File: config.mk
export PLATFORM = ihp-sg13g2
export DESIGN_NAME = mult_mem_ctrl
export DESIGN_NICKNAME = d
export VERILOG_FILES = /design/src/rtl/mult_mem_ctrl.sv
export SDC_FILE = /design/constraint.sdc
export NUM_CORES = 1
export LEC_CHECK = 0
export BUFFER_PORTS_ARGS = -buffer_cell sg13g2_buf_2
export CAP_MARGIN = 5
export CELL_PAD_IN_SITES_DETAIL_PLACEMENT = 1
export CELL_PAD_IN_SITES_GLOBAL_PLACEMENT = 1
export CORE_AREA = 17 17 203 188
export CTS_BUF_LIST = sg13g2_buf_16
export DETAILED_ROUTE_END_ITERATION = 8
export DIE_AREA = 0 0 220 205
export GPL_ROUTABILITY_DRIVEN = 0
export HOLD_SLACK_MARGIN = 0.02
export PLACE_DENSITY_LB_ADDON = 0.1
export SLEW_MARGIN = 30
export SYNTH_ARGS = -nofsm -noshare
export SYNTH_HDL_FRONTEND = slang
export SYNTH_SLANG_ARGS = --single-unit
File: constraint.sdc
create_clock -name clk -period 1.25 [get_ports clk]
set_input_delay 0.125 -clock clk [delete_from_list [all_inputs] [get_ports clk]]
set_output_delay 0.125 -clock clk [all_outputs]
set_load 0.01 [all_outputs]
File: src/rtl/mult_mem_ctrl.sv
// Write sequencer for the 8-word multiplier operand buffer: steers two 4-lane
// groups into the low/high buffer halves and tracks when the full set is resident.
module mult_mem_ctrl #(
  parameter int W     = 32,
  parameter int CNT_W = 16
) (
  input  logic             clk,
  input  logic             rst,
  input  logic             in_valid,
  output logic             in_ready,
  input  logic [W-1:0]     in_wd1,
  input  logic [W-1:0]     in_wd2,
  input  logic [W-1:0]     in_wd3,
  input  logic [W-1:0]     in_wd4,
  input  logic             flush,
  output logic             mem_we,
  output logic             mem_half,
  output logic [W-1:0]     mem_wd1,
  output logic [W-1:0]     mem_wd2,
  output logic [W-1:0]     mem_wd3,
  output logic [W-1:0]     mem_wd4,
  output logic             buf_valid,
  input  logic             rd_ack,
  output logic [CNT_W-1:0] set_count,
  output logic             err_ack
);

  typedef enum logic [1:0] {EMPTY, HALF, FULL} state_t;

  state_t state, state_nx;
  logic   accept;
  logic   set_done;
  logic   ack_ok;

  assign in_ready = (state != FULL) && !flush && !rst;
  assign accept   = in_valid && in_ready;
  // The high-half write lands one edge after its accept; the set is complete then.
  assign set_done = mem_we && mem_half;
  assign ack_ok   = rd_ack && buf_valid;

  always_comb begin
    state_nx = state;
    unique case (state)
      EMPTY:   if (accept) state_nx = HALF;
      HALF:    if (accept) state_nx = FULL;
      FULL:    if (ack_ok) state_nx = EMPTY;
      default: state_nx = EMPTY;
    endcase
  end

  always_ff @(posedge clk) begin
    if (rst) begin
      state     <= EMPTY;
      mem_we    <= 1'b0;
      mem_half  <= 1'b0;
      mem_wd1   <= '0;
      mem_wd2   <= '0;
      mem_wd3   <= '0;
      mem_wd4   <= '0;
      buf_valid <= 1'b0;
      set_count <= '0;
      err_ack   <= 1'b0;
    end else if (flush) begin
      // An in-flight write still commits at this edge; only the bookkeeping is dropped.
      state     <= EMPTY;
      mem_we    <= 1'b0;
      buf_valid <= 1'b0;
    end else begin
      state  <= state_nx;
      mem_we <= accept;
      if (accept) begin
        mem_half <= (state == HALF);
        mem_wd1  <= in_wd1;
        mem_wd2  <= in_wd2;
        mem_wd3  <= in_wd3;
        mem_wd4  <= in_wd4;
      end
      if (set_done) begin
        buf_valid <= 1'b1;
        set_count <= set_count + CNT_W'(1);
      end else if (ack_ok) begin
        buf_valid <= 1'b0;
      end
      if (rd_ack && !buf_valid) err_ack <= 1'b1;
    end
  end

endmodule

==> summary.md, run 1 <==
| Metric | Value |
|---|---|
| Run status | complete, but fails checks |
| Failing checks | max-fanout violations |
| Routed WL | 37.5 mm |
| Max-slew violation count | 0 |
| Nets | 1435 |
| Clock H-tree levels | 5 |
| Clock buffer depth | 3 |
| Finish-stage setup viols | 0 |
| Worst-margin pin slew | 0.265 ns |
| Worst clock skew on the final layout | 0.00443 ns |
| Antenna Nets Post-Route | 0 |
| IO buf count | 281 |
| End of the worst register-to-register path | mem_wd4[16] |
| Leakage component of the power | ~700 nW |
| Worst-path clk slew | 0.02 ns |
| Time the final worst path needs with I/O delays and setup | 1.19 ns |
| Detailed-route via count | 6641 |
| Final routed DRC violation total | 0 |
| Required time worst endpoint | 1.40 ns |
| Max FO, Critical Path | 7 |
| Number of antenna violations at the first check in global routing | 0 |
| Total number of tap cells | 0 |
| Inserted Diodes | 0 |
| Post-route fraction of the period consumed by the critical path | 95.6% |
| Final Instance Area | about 20000 µm² |
| Initial drt markers | 288 |
| Upper clock frequency limit | between 800 and 900 MHz |
| Total global routing overflow | 0 |
| Root cell of the clock tree | sg13g2_buf_16 |
| Ratio of cells with drive above 1 in the final layout | 28.2% |
| Largest net degree at the start of global routing | 17 |
| Detail Placement HPWL | 25.3 mm |
| Synth Cell Area | 12000 µm² |
| Setup slack after placement | between 0.05 and 0.06 ns |
| Die height | 205 µm |
| Pins over their fanout limit | 1 |
| Global-route wire length before repair | 55.4 mm |
| Number of flip-flops and latches in the synthesized netlist | 150 |
| Count of standard-cell rows | 44 |
| Worst-Skew Late Latency | between 0.2 and 0.3 ns |
| HP Class | input pin to register |
| TNS Setup | 0 ns |
| Startpoint of the lowest-slack register-to-register path | state[1] |
| Number of instances on the worst hold path | 3 |
| Area added between synthesis and finish | 65.5% |
| Mean routed wirelength per cell | roughly 29 µm |
| Count of different cell masters after synthesis | 33 |
| Number of clock buffers inserted by TritonCTS | 49 |
| Die X | 220 µm |
| Sequential element share of the synthesized area | approximately 60% |
| Crit path arrival time | between 1 and 1.5 ns |
| Max-slew headroom at the worst pin | between 80% and 90% |
| Hold path startpoint | in_wd1[4] |
| Final Hold Violating Endpoints | 0 |
| Worst R2R Setup Slack | between 0.05 and 0.06 ns |
| Clock sink count | 150 |
| Area of the die | 45100 µm² |
| Post-CTS setup-driven buffer insertion count | 0 |
| Number of warnings reported in the yosys synthesis log | 1 |
| CTS tree | done |
| Worst Hold End | mem_wd1[4] |
| Worst IR Drop VDD | 29800 µV |
| Kind of critical path | register to register |
| Worst Slack Setup Final | 0.0552 ns |
| Area of the core region | just over 30000 µm² |
| Global-route total usage across every layer | 10.9% |
| Starting utilization of the core area | 38.8% |
| Detail-routed via count per cell | 5.07 |
| Avg Inst Size Synth | 17.8 µm² |
| Vias in the first global route | 7212 |
| IO Count | 282 |
| Setup repair after global routing missed its margin | yes |
| DR pass1 iterations | 4 |
| Critical Path Sink Type | register |
| Pwr/cell area | 774 nW/µm² |
| Reg2reg path depth | 7 |
| Critical path launch point type | register |
| Post-Place Cell Area | 15600 µm² |
| Max_cap viols | 0 |
| Post-synthesis cell count | just under 700 |
==> cells by family after synthesis <==
family | synth area share (%)
buffers and inverters | 5.87
AND/OR/NAND/NOR | 20.3
other | 0.0606
flip-flops | 61.4
multiplexers | 0.303
AO/OA/AOI/OAI | 11.0
XOR/XNOR | 1.09
==> state kept, by name (all words and copies together) (netlist names) <==
name,flops
mem_wd2,32
set_count,16
mem_wd1,32
mem_half,1
buf_valid,1
mem_wd4,32
state,2
mem_we,1
mem_wd3,32
err_ack,1
==> Yosys cell counts <==
library cell / number / area (µm²)
sg13g2_nor3_2: 1 / 16.3
sg13g2_buf_16: 1 / 45.4
sg13g2_o21ai_1: 4 / 36.3
sg13g2_nor3_1: 4 / 36.3
sg13g2_nand2b_1: 2 / 18.1
sg13g2_nor2_1: 18 / 131
sg13g2_and2_1: 3 / 27.2
sg13g2_or2_1: 1 / 9.07
sg13g2_xnor2_1: 6 / 87.1
sg13g2_nor4_2: 1 / 21.8
sg13g2_or3_1: 3 / 38.1
sg13g2_xor2_1: 3 / 43.5
sg13g2_a21oi_1: 138 / 1250
sg13g2_nand3_1: 7 / 63.5
sg13g2_a21o_1: 2 / 25.4
sg13g2_or4_1: 1 / 14.5
sg13g2_buf_4: 4 / 58.1
sg13g2_nand3b_1: 1 / 12.7
sg13g2_inv_4: 1 / 10.9
sg13g2_nand2_2: 2 / 21.8
sg13g2_tiehi: 1 / 7.26
sg13g2_nand4_1: 4 / 43.5
sg13g2_nand2_1: 259 / 1880
sg13g2_and4_1: 2 / 29.0
sg13g2_inv_1: 4 / 21.8
sg13g2_mux2_1: 2 / 36.3
sg13g2_dfrbpq_1: 150 / 7350
sg13g2_buf_8: 14 / 330
sg13g2_or4_2: 1 / 16.3
sg13g2_buf_2: 14 / 127
sg13g2_nand2b_2: 1 / 14.5
sg13g2_nor2b_1: 4 / 36.3
sg13g2_buf_1: 15 / 109
==> layout by cell type, fill, tap and decap left out <==
master / Yosys / final
sg13g2_a21o_1: 2 / 2
sg13g2_a21oi_1: 138 / 138
sg13g2_and2_1: 3 / 3
sg13g2_and4_1: 2 / 2
sg13g2_buf_1: 15 / 46
sg13g2_buf_16: 1 / 49
sg13g2_buf_2: 14 / 306
sg13g2_buf_4: 4 / 5
sg13g2_buf_8: 14 / 3
sg13g2_dfrbpq_1: 150 / 150
sg13g2_dlygate4sd3_1: 0 / 116
sg13g2_inv_1: 4 / 14
sg13g2_inv_4: 1 / 1
sg13g2_mux2_1: 2 / 2
sg13g2_nand2_1: 259 / 259
sg13g2_nand2_2: 2 / 2
sg13g2_nand2b_1: 2 / 2
sg13g2_nand2b_2: 1 / 1
sg13g2_nand3_1: 7 / 7
sg13g2_nand3b_1: 1 / 1
sg13g2_nand4_1: 4 / 4
sg13g2_nor2_1: 18 / 18
sg13g2_nor2b_1: 4 / 4
sg13g2_nor3_1: 4 / 4
sg13g2_nor3_2: 1 / 1
sg13g2_nor4_2: 1 / 1
sg13g2_o21ai_1: 4 / 4
sg13g2_or2_1: 1 / 1
sg13g2_or3_1: 3 / 3
sg13g2_or4_1: 1 / 1
sg13g2_or4_2: 1 / 1
sg13g2_tiehi: 1 / 150
sg13g2_xnor2_1: 6 / 6
sg13g2_xor2_1: 3 / 3
==> final cells by class <==
| class | count | area (µm²) |
|---|---|---|
| flip-flops and latches | 150 | 7350 |
| clock buffers | 49 | 2220 |
| multi-input cells | 470 | 3910 |
| clock inverters | 10 | 54.4 |
| tie cells | 150 | 1090 |
| repair buffers | 476 | 5150 |
| inverters | 5 | 32.7 |
| fillers | 1975 | 11000 |
==> worst max-delay path, stage by stage, from the launching register on <==
cell and delay [ns]:
sg13g2_dfrbpq_1 0.21, sg13g2_nand2b_1 0.10, sg13g2_nand3_1 0.11, sg13g2_buf_4 0.15
sg13g2_buf_1 0.13, sg13g2_buf_2 0.15, sg13g2_nand2_1 0.09, sg13g2_a21oi_1 0.11
==> power by group <==
group	switching, mW	internal (mW)
registers	0.0477	6.68
clock network	2.04	5.70
logic	0.412	0.460
==> worst max path at each step <==
stage | startpoint | end | slack, ns | depth (start not counted)
6_report | state[1] | mem_wd4[16] | 0.06 | 7
3_5_place_dp | state[1] | mem_wd1[16] | 0.06 | 7
2_1_floorplan | set_count[3] | set_count[14] | 0.13 | 5
5_1_grt | state[1] | mem_wd4[20] | -0.003 | 7
3_3_place_gp | rst | mem_wd4[23] | 0.11 | 6
4_1_cts | state[0] | mem_wd3[14] | 0.05 | 7
==> per-stage QoR <==
stage | total power, mW | std cells | hold slack, ns | util (%)
2_1_floorplan | 7.05 | 823 | 0.231 | -
3_3_place_gp | 7.37 | 1135 | 0.281 | 50.7
3_5_place_dp | 7.37 | 1135 | 0.288 | 50.7
4_1_cts | 15.3 | 1309 | 0.0201 | 64.2
5_1_grt | 15.7 | 1310 | 0.0266 | 64.3
6_report | 15.3 | 1310 | 0.0356 | 64.3
==> timing repair <==
action                     in CTS  in global routing
hold buffers                  115                  1
setup endpoints to repair       0                 46
gates resized for setup         0                 10
hold endpoints to repair      115                  1
==> layer usage <==
metal	vias up	GRT usage (%)	wire length, µm
Metal3	77	15.4	14900
Metal4	2	0.340	689
Metal2	3125	29.3	21900
Metal5	-	0	7
Metal1	3437	-	-
(Power assumes the default switching activity.)
==> run 2: changes to the inputs <==
--- a/config.mk
+++ b/config.mk
@@ -10,7 +10,8 @@
 export CELL_PAD_IN_SITES_DETAIL_PLACEMENT = 1
 export CELL_PAD_IN_SITES_GLOBAL_PLACEMENT = 1
 export CORE_AREA = 17 17 203 188
-export CTS_BUF_LIST = sg13g2_buf_16
+export CTS_BUF_LIST = sg13g2_buf_8 sg13g2_buf_16
+export CTS_CLUSTER_DIAMETER = 60
 export DETAILED_ROUTE_END_ITERATION = 8
 export DIE_AREA = 0 0 220 205
 export GPL_ROUTABILITY_DRIVEN = 0
==> run 2 against run 1 <==
  * Cell count is 1.1% higher
  * Fmax decreased by 3.1%
  * The flow still finishes with violations (max-fanout violations)
  * Largest power group is now registers
  * First-iteration DRC count is 8.7% higher
  * Sequential share of layout area rose by 0.85 points
  * Clock power is 29% lower
  * Largest cell class unchanged
  * Critical endpoint is now mem_wd4[15]
  * Die area unchanged
  * Critical path depth increased by 2
  * Core utilization fell by 1.4 points
  * Via count up 1.3%
  * Register-to-register slack lost 0.02 ns
  * Combinational power is 4.6% higher
==> summary.md, run 2 (synthesis results as in run 1) <==
| Metric | Value |
|---|---|
| Run status | complete, but fails checks |
| Failing checks | max-fanout violations |
| HP Class | input pin to register |
| Clock sink count | 150 (unchanged) |
| Critical path, cell by cell | dlygate4sd3_1 > buf_2 > nor2_1 > nand3_1 > inv_4 > buf_8 > buf_1 > nand2_1 > a21oi_1 |
| Delay of the slowest cell on the worst path | 0.37 ns (+0.16 ns) |
| Clock H-tree levels | 5 (unchanged) |
| Max FO, Critical Path | 7 (unchanged) |
| Number of clock buffers inserted by TritonCTS | 49 (unchanged) |
| Max-slew headroom at the worst pin | 88.9% (-0.57 points) |
| Final Hold Violating Endpoints | 0 (unchanged) |
| Pins over their fanout limit | 1 (unchanged) |
| Area added between synthesis and finish | 61.8% |
| Post-route fraction of the period consumed by the critical path | 98.6% (+3.1 points) |
| Crit path arrival time | 1.45 ns (+0.11 ns) |
| Worst clock skew on the final layout | 0.00708 ns (+0.00265 ns) |
| Upper clock frequency limit | 811 MHz (-3.1%) |
| Worst-Skew Late Latency | 0.37 ns (+0.09 ns) |
| Critical path launch point type | input pin |
| Finish-stage setup viols | 0 (unchanged) |
| Required time worst endpoint | 1.46 ns (+0.06 ns) |
| Starting utilization of the core area | 38.8% (unchanged) |
| Root cell of the clock tree | sg13g2_buf_8 |
| Critical Path Slowest Stage Cell | sg13g2_dlygate4sd3_1 |
| Leakage component of the power | 729 nW (+1.0%) |
| Final core utilization | 62.8% (-1.4 points) |
| DR pass1 iterations | 4 (unchanged) |
| Worst-margin pin slew | 0.279 ns (+0.0142 ns) |
| Worst Hold Slack | 0.0505 ns (+0.0148 ns) |
| Worst IR Drop VDD | 16700 µV (-44%) |
| TNS Setup | 0 ns (unchanged) |
| Inserted Diodes | 0 (unchanged) |
| Nets | 1450 (+1.0%) |
| Worst Slack Setup Final | 0.0169 ns (-0.0383 ns) |
| Total power | 13.2 mW (-14%) |
| Largest net degree at the start of global routing | 17 (unchanged) |
| Total global routing overflow | 0 (unchanged) |
| Die height | 205 µm (unchanged) |
| Time the final worst path needs with I/O delays and setup | 1.23 ns (+0.0383 ns) |
| Max-slew violation count | 0 (unchanged) |
| Max_cap viols | 0 (unchanged) |
| Post-CTS setup-driven buffer insertion count | 0 (unchanged) |
| Most common cell after layout, fill and taps aside | sg13g2_buf_2 |
| Area of the core region | 30800 µm² (unchanged) |
| Critical Path Sink Type | register |
| Worst-path clk slew | 0.03 ns (about the same) |
| IO buf count | 281 (unchanged) |
| Detail-routed via count per cell | 5.08 (+0.15%) |
| Die X | 220 µm (unchanged) |
| Global-route wire length before repair | 56.6 mm (+2.3%) |
| Detailed-route via count | 6727 (+1.3%) |
| Count of standard-cell rows | 44 (unchanged) |
| Number of antenna violations at the first check in global routing | 0 (unchanged) |
| Detail Placement HPWL | 25.3 mm (unchanged) |
| Initial drt markers | 313 (+8.7%) |
| Global-route total usage across every layer | 11.2% (+0.32 points) |
| IO Count | 282 (unchanged) |
| Pwr/cell area | 679 nW/µm² (-12%) |
| Area of the die | 45100 µm² (unchanged) |
| CTS tree | done |
| Setup slack after placement | 0.0594 ns (unchanged) |
| Mean routed wirelength per cell | 29.0 µm (+1.3%) |
| Vias in the first global route | 7308 (+1.3%) |
| Final routed DRC violation total | 0 (unchanged) |
| Kind of critical path | input pin to register |
| Ratio of cells with drive above 1 in the final layout | 28.2% (about the same) |
| Total number of tap cells | 0 (unchanged) |
| Routed WL | 38.4 mm (+2.5%) |
| Highest-count cells in the layout ignoring fill and taps | 305 x sg13g2_buf_2, 258 x sg13g2_nand2_1, 150 x sg13g2_dfrbpq_1, 150 x sg13g2_tiehi, 137 x sg13g2_a21oi_1 |
| Clock buffer depth | 3 (unchanged) |
| Antenna Nets Post-Route | 0 (unchanged) |
## run 2: timing repair
item                                   in CTS  in global routing
hold buffers                              131                  0
gates resized for setup                     0                 17
setup endpoints to repair                   0                 49
endpoints found under the hold margin     132                  0
## run 2: area by class of cell
| cell class | instances | area, µm² |
|---|---|---|
| timing repair buffer | 491 | 5410 |
| inverter | 5 | 32.7 |
| sequential | 150 | 7350 |
| clock inverter | 10 | 54.4 |
| multi-input combinational | 470 | 3920 |
| fill | 2026 | 11500 |
| tie | 150 | 1090 |
| clock buffer | 49 | 1500 |
## run 2: final timing paths
kind | to | startpoint | cells past startpoint | slack [ns]
worst max-delay path | mem_wd4[15] | flush | 9 | 0.02
worst min-delay path | set_count[12] | rst | 3 | 0.05
worst max register to register | mem_wd4[15] | state[0] | 7 | 0.04
worst min register to register | mem_wd1[5] | mem_wd1[5] | 2 | 0.29
## run 2: power by group
part	internal, mW	switching, mW
sequential	6.67	0.0487
combinational	0.488	0.424
clock	3.82	1.70
## run 2: metal layers
layer | GRT usage [%] | vias up | wire (µm)
Metal1 | - | 3469 | -
Metal4 | 0.0972 | 0 | 629
Metal5 | 0 | - | 0
Metal3 | 15.8 | 77 | 15300
Metal2 | 30.4 | 3181 | 22500
## run 2: worst max-delay path: cells and delay by family
kind	cells	cell delay (ns)
and+or+nand+nor	3	0.37
AOI/OAI and AO/OA	1	0.15
buffers and inverters	5	0.79
## run 2: through the flow
step / cells / cell area (µm²)
6_report: 1325 / 19400
5_1_grt: 1325 / 19400
4_1_cts: 1325 / 19300
3_5_place_dp: 1135 / 15600
3_3_place_gp: 1135 / 15600
2_1_floorplan: 823 / 13000
==> run 3: changes to the inputs <==
--- a/config.mk
+++ b/config.mk
@@ -9,11 +9,11 @@
 export CAP_MARGIN = 5
 export CELL_PAD_IN_SITES_DETAIL_PLACEMENT = 1
 export CELL_PAD_IN_SITES_GLOBAL_PLACEMENT = 1
-export CORE_AREA = 17 17 203 188
+export CORE_AREA = 17 17 167 229
 export CTS_BUF_LIST = sg13g2_buf_8 sg13g2_buf_16
 export CTS_CLUSTER_DIAMETER = 60
 export DETAILED_ROUTE_END_ITERATION = 8
-export DIE_AREA = 0 0 220 205
+export DIE_AREA = 0 0 184 246
 export GPL_ROUTABILITY_DRIVEN = 0
 export HOLD_SLACK_MARGIN = 0.02
 export PLACE_DENSITY_LB_ADDON = 0.1
==> run 3 against run 2 <==
  * The flow still finishes with violations (max-fanout violations)
  * Non-clock buffer count rose by 5
  * Core utilization fell by 0.11 points
  * Worst setup slack improved by 0.066 ns
  * Wire length fell by 3.1%
  * Clock-buffer cell count did not move
  * Critical path depth rose by 1
  * Sequential cell count did not move
  * Sequential share of layout area fell by 0.20 points
  * Cell area rose by 0.53%
  * Global-route usage fell by 0.22 points
  * Largest cell class unchanged
==> summary.md, run 3 (synthesis results as in run 1) <==
| Metric | Value |
|---|---|
| Detail-routed via count per cell | 5.00 (-1.5%) |
| Highest-count cells in the layout ignoring fill and taps | 297 x sg13g2_buf_2, 257 x sg13g2_nand2_1, 150 x sg13g2_dfrbpq_1, 150 x sg13g2_tiehi, 136 x sg13g2_a21oi_1 |
| Worst Hold End | err_ack |
| Total power | 13.2 mW (+0.11%) |
| Inserted Diodes | 0 (unchanged) |
| Clock buffer depth | 3 (unchanged) |
| Setup repair after global routing missed its margin | no |
| Number of instances on the worst hold path | 2 (-1) |
| Area of the die | 45300 µm² (+0.36%) |
| Detail Placement HPWL | 25.4 mm (+0.16%) |
| Critical Path Sink Type | register |
| Mean routed wirelength per cell | 28.0 µm (-3.5%) |
| Area of the core region | 31000 µm² (+0.71%) |
| Upper clock frequency limit | 857 MHz (+5.7%) |
| End of the worst register-to-register path | mem_wd3[10] |
| Reg2reg path depth | 7 (unchanged) |
| Ratio of cells with drive above 1 in the final layout | 27.9% (-0.33 points) |
| Number of antenna violations at the first check in global routing | 0 (unchanged) |
| IO buf count | 281 (unchanged) |
| Die X | 184 µm (-16%) |
| Crit path arrival time | 1.39 ns (-0.06 ns) |
| Detailed-route via count | 6649 (-1.2%) |
| Worst clock skew on the final layout | 0.00362 ns (-0.00346 ns) |
| TNS Setup | 0 ns (unchanged) |
| Non-Filler Instances | 1330 (+0.38%) |
| Critical path launch point type | input pin |
| Required time worst endpoint | 1.48 ns (+0.02 ns) |
| Max FO, Critical Path | 8 (+1) |
| Largest net degree at the start of global routing | 17 (unchanged) |
| Total global routing overflow | 0 (unchanged) |
| Die height | 246 µm (+20%) |
| Worst R2R Setup Slack | 0.10 ns (+0.06 ns) |
| Pins over their fanout limit | 1 (unchanged) |
| HP Class | register to register |
| Max-slew violation count | 0 (unchanged) |
| Failing checks | max-fanout violations |
| Clock H-tree levels | 5 (unchanged) |
| Antenna Nets Post-Route | 0 (unchanged) |
| Max-slew headroom at the worst pin | 90.2% (+1.4 points) |
| Root cell of the clock tree | sg13g2_buf_8 |
| Worst-margin pin slew | 0.245 ns (-0.0342 ns) |
| Count of filler cells inserted in the layout | 2004 (-1.1%) |
| Global-route total usage across every layer | 11.0% (-0.22 points) |
| Worst-path clk slew | 0.03 ns (about the same) |
| Total number of tap cells | 0 (unchanged) |
| Leakage component of the power | 745 nW (+2.3%) |
| DR pass1 iterations | 4 (unchanged) |
| Startpoint of the lowest-slack register-to-register path | state[0] |
| Routed WL | 37.2 mm (-3.1%) |
| Time the final worst path needs with I/O delays and setup | 1.17 ns (-0.0663 ns) |
| Hold path startpoint | err_ack |
| CTS tree | done |
| Kind of critical path | input pin to register |
| Global-route wire length before repair | 56.2 mm (-0.76%) |
| Worst-Skew Late Latency | 0.37 ns (about the same) |
| Initial drt markers | 336 (+7.3%) |
| Starting utilization of the core area | 38.6% (-0.27 points) |
| Number of clock buffers inserted by TritonCTS | 49 (unchanged) |
| Final Hold Violating Endpoints | 0 (unchanged) |
| Area added between synthesis and finish | 62.6% |
| Number of placed instances, taps included | 1137 (+0.18%) |
| Pwr/cell area | 677 nW/µm² (-0.42%) |
| Nets | 1455 (+0.34%) |
| Worst IR Drop VDD | 18800 µV (+13%) |
| Post-route fraction of the period consumed by the critical path | 93.3% (-5.3 points) |
| Finish-stage setup viols | 0 (unchanged) |
| Final routed DRC violation total | 0 (unchanged) |
| Max_cap viols | 0 (unchanged) |
| Count of standard-cell rows | 55 (+25%) |
| Run status | complete, but fails checks |
| Vias in the first global route | 7360 (+0.71%) |
| IO Count | 282 (unchanged) |
| Clock sink count | 150 (unchanged) |
| Most common cell after layout, fill and taps aside | sg13g2_buf_2 |
## run 3: worst max-delay path by stage
stage	start	to	slack [ns]	depth (start not counted)
after floorplan	set_count[3]	set_count[14]	0.13	5
after global placement	set_count[3]	set_count[8]	0.09	5
after detailed placement	flush	mem_wd3[31]	0.02	9
after CTS	flush	mem_wd3[31]	0.01	10
after global routing	state[0]	mem_wd2[0]	0.002	8
final	flush	mem_wd1[10]	0.08	10
## run 3: final cells by class
| cell class | instances | area [µm²] | share of cell area, % |
|---|---|---|---|
| repair buffers | 496 | 5500 | 28.3 |
| multi-input cells | 470 | 3930 | 20.2 |
| flip-flops and latches | 150 | 7350 | 37.8 |
| tie cells | 150 | 1090 | 5.59 |
| inverters | 5 | 32.7 | 0.168 |
| clock buffers | 49 | 1500 | 7.73 |
| clock inverters | 10 | 54.4 | 0.280 |
## run 3: what timing repair did
item / 4_1_cts / 5_1_grt
endpoints found under the setup margin: 0 / 48
setup buffers: 0 / 1
resized for setup: 0 / 15
hold endpoints to repair: 133 / 0
hold buffers: 133 / 0
## run 3: per-layer routing
layer   GRT usage, %  wire length, µm  up-vias
Metal1             -                -     3482
Metal2          29.0            21200     3096
Metal3          15.8            15300       71
Metal5             0                0        -
Metal4         0.425              737        0
## run 3: report_power, final
group / internal, mW / switching [mW]
combinational: 0.496 / 0.417
clock: 3.81 / 1.72
sequential: 6.67 / 0.0469
total: 11.0 / 2.18
## run 3: critical path: stages
cell and delay [ns]:
sg13g2_dlygate4sd3_1 0.36, sg13g2_buf_2 0.12, sg13g2_nor2_2 0.07, sg13g2_nand3_1 0.14, sg13g2_buf_8 0.13, sg13g2_inv_4 0.06
sg13g2_buf_8 0.09, sg13g2_buf_4 0.11, sg13g2_nand2_1 0.08, sg13g2_a21oi_1 0.11
## run 3: stage by stage
| stage | worst slack, ns | utilization (%) | instance area (µm²) | hold WS (ns) |
|---|---|---|---|---|
| 2_1_floorplan | 0.128 | - | 13000 | 0.231 |
| 3_3_place_gp | 0.0884 | 50.5 | 15700 | 0.278 |
| 3_5_place_dp | 0.0235 | 50.5 | 15700 | 0.286 |
| 4_1_cts | 0.0126 | 62.5 | 19400 | 0.277 |
| 5_1_grt | 0.00205 | 62.7 | 19500 | 0.291 |
| 6_report | 0.0832 | 62.7 | 19500 | 0.295 |
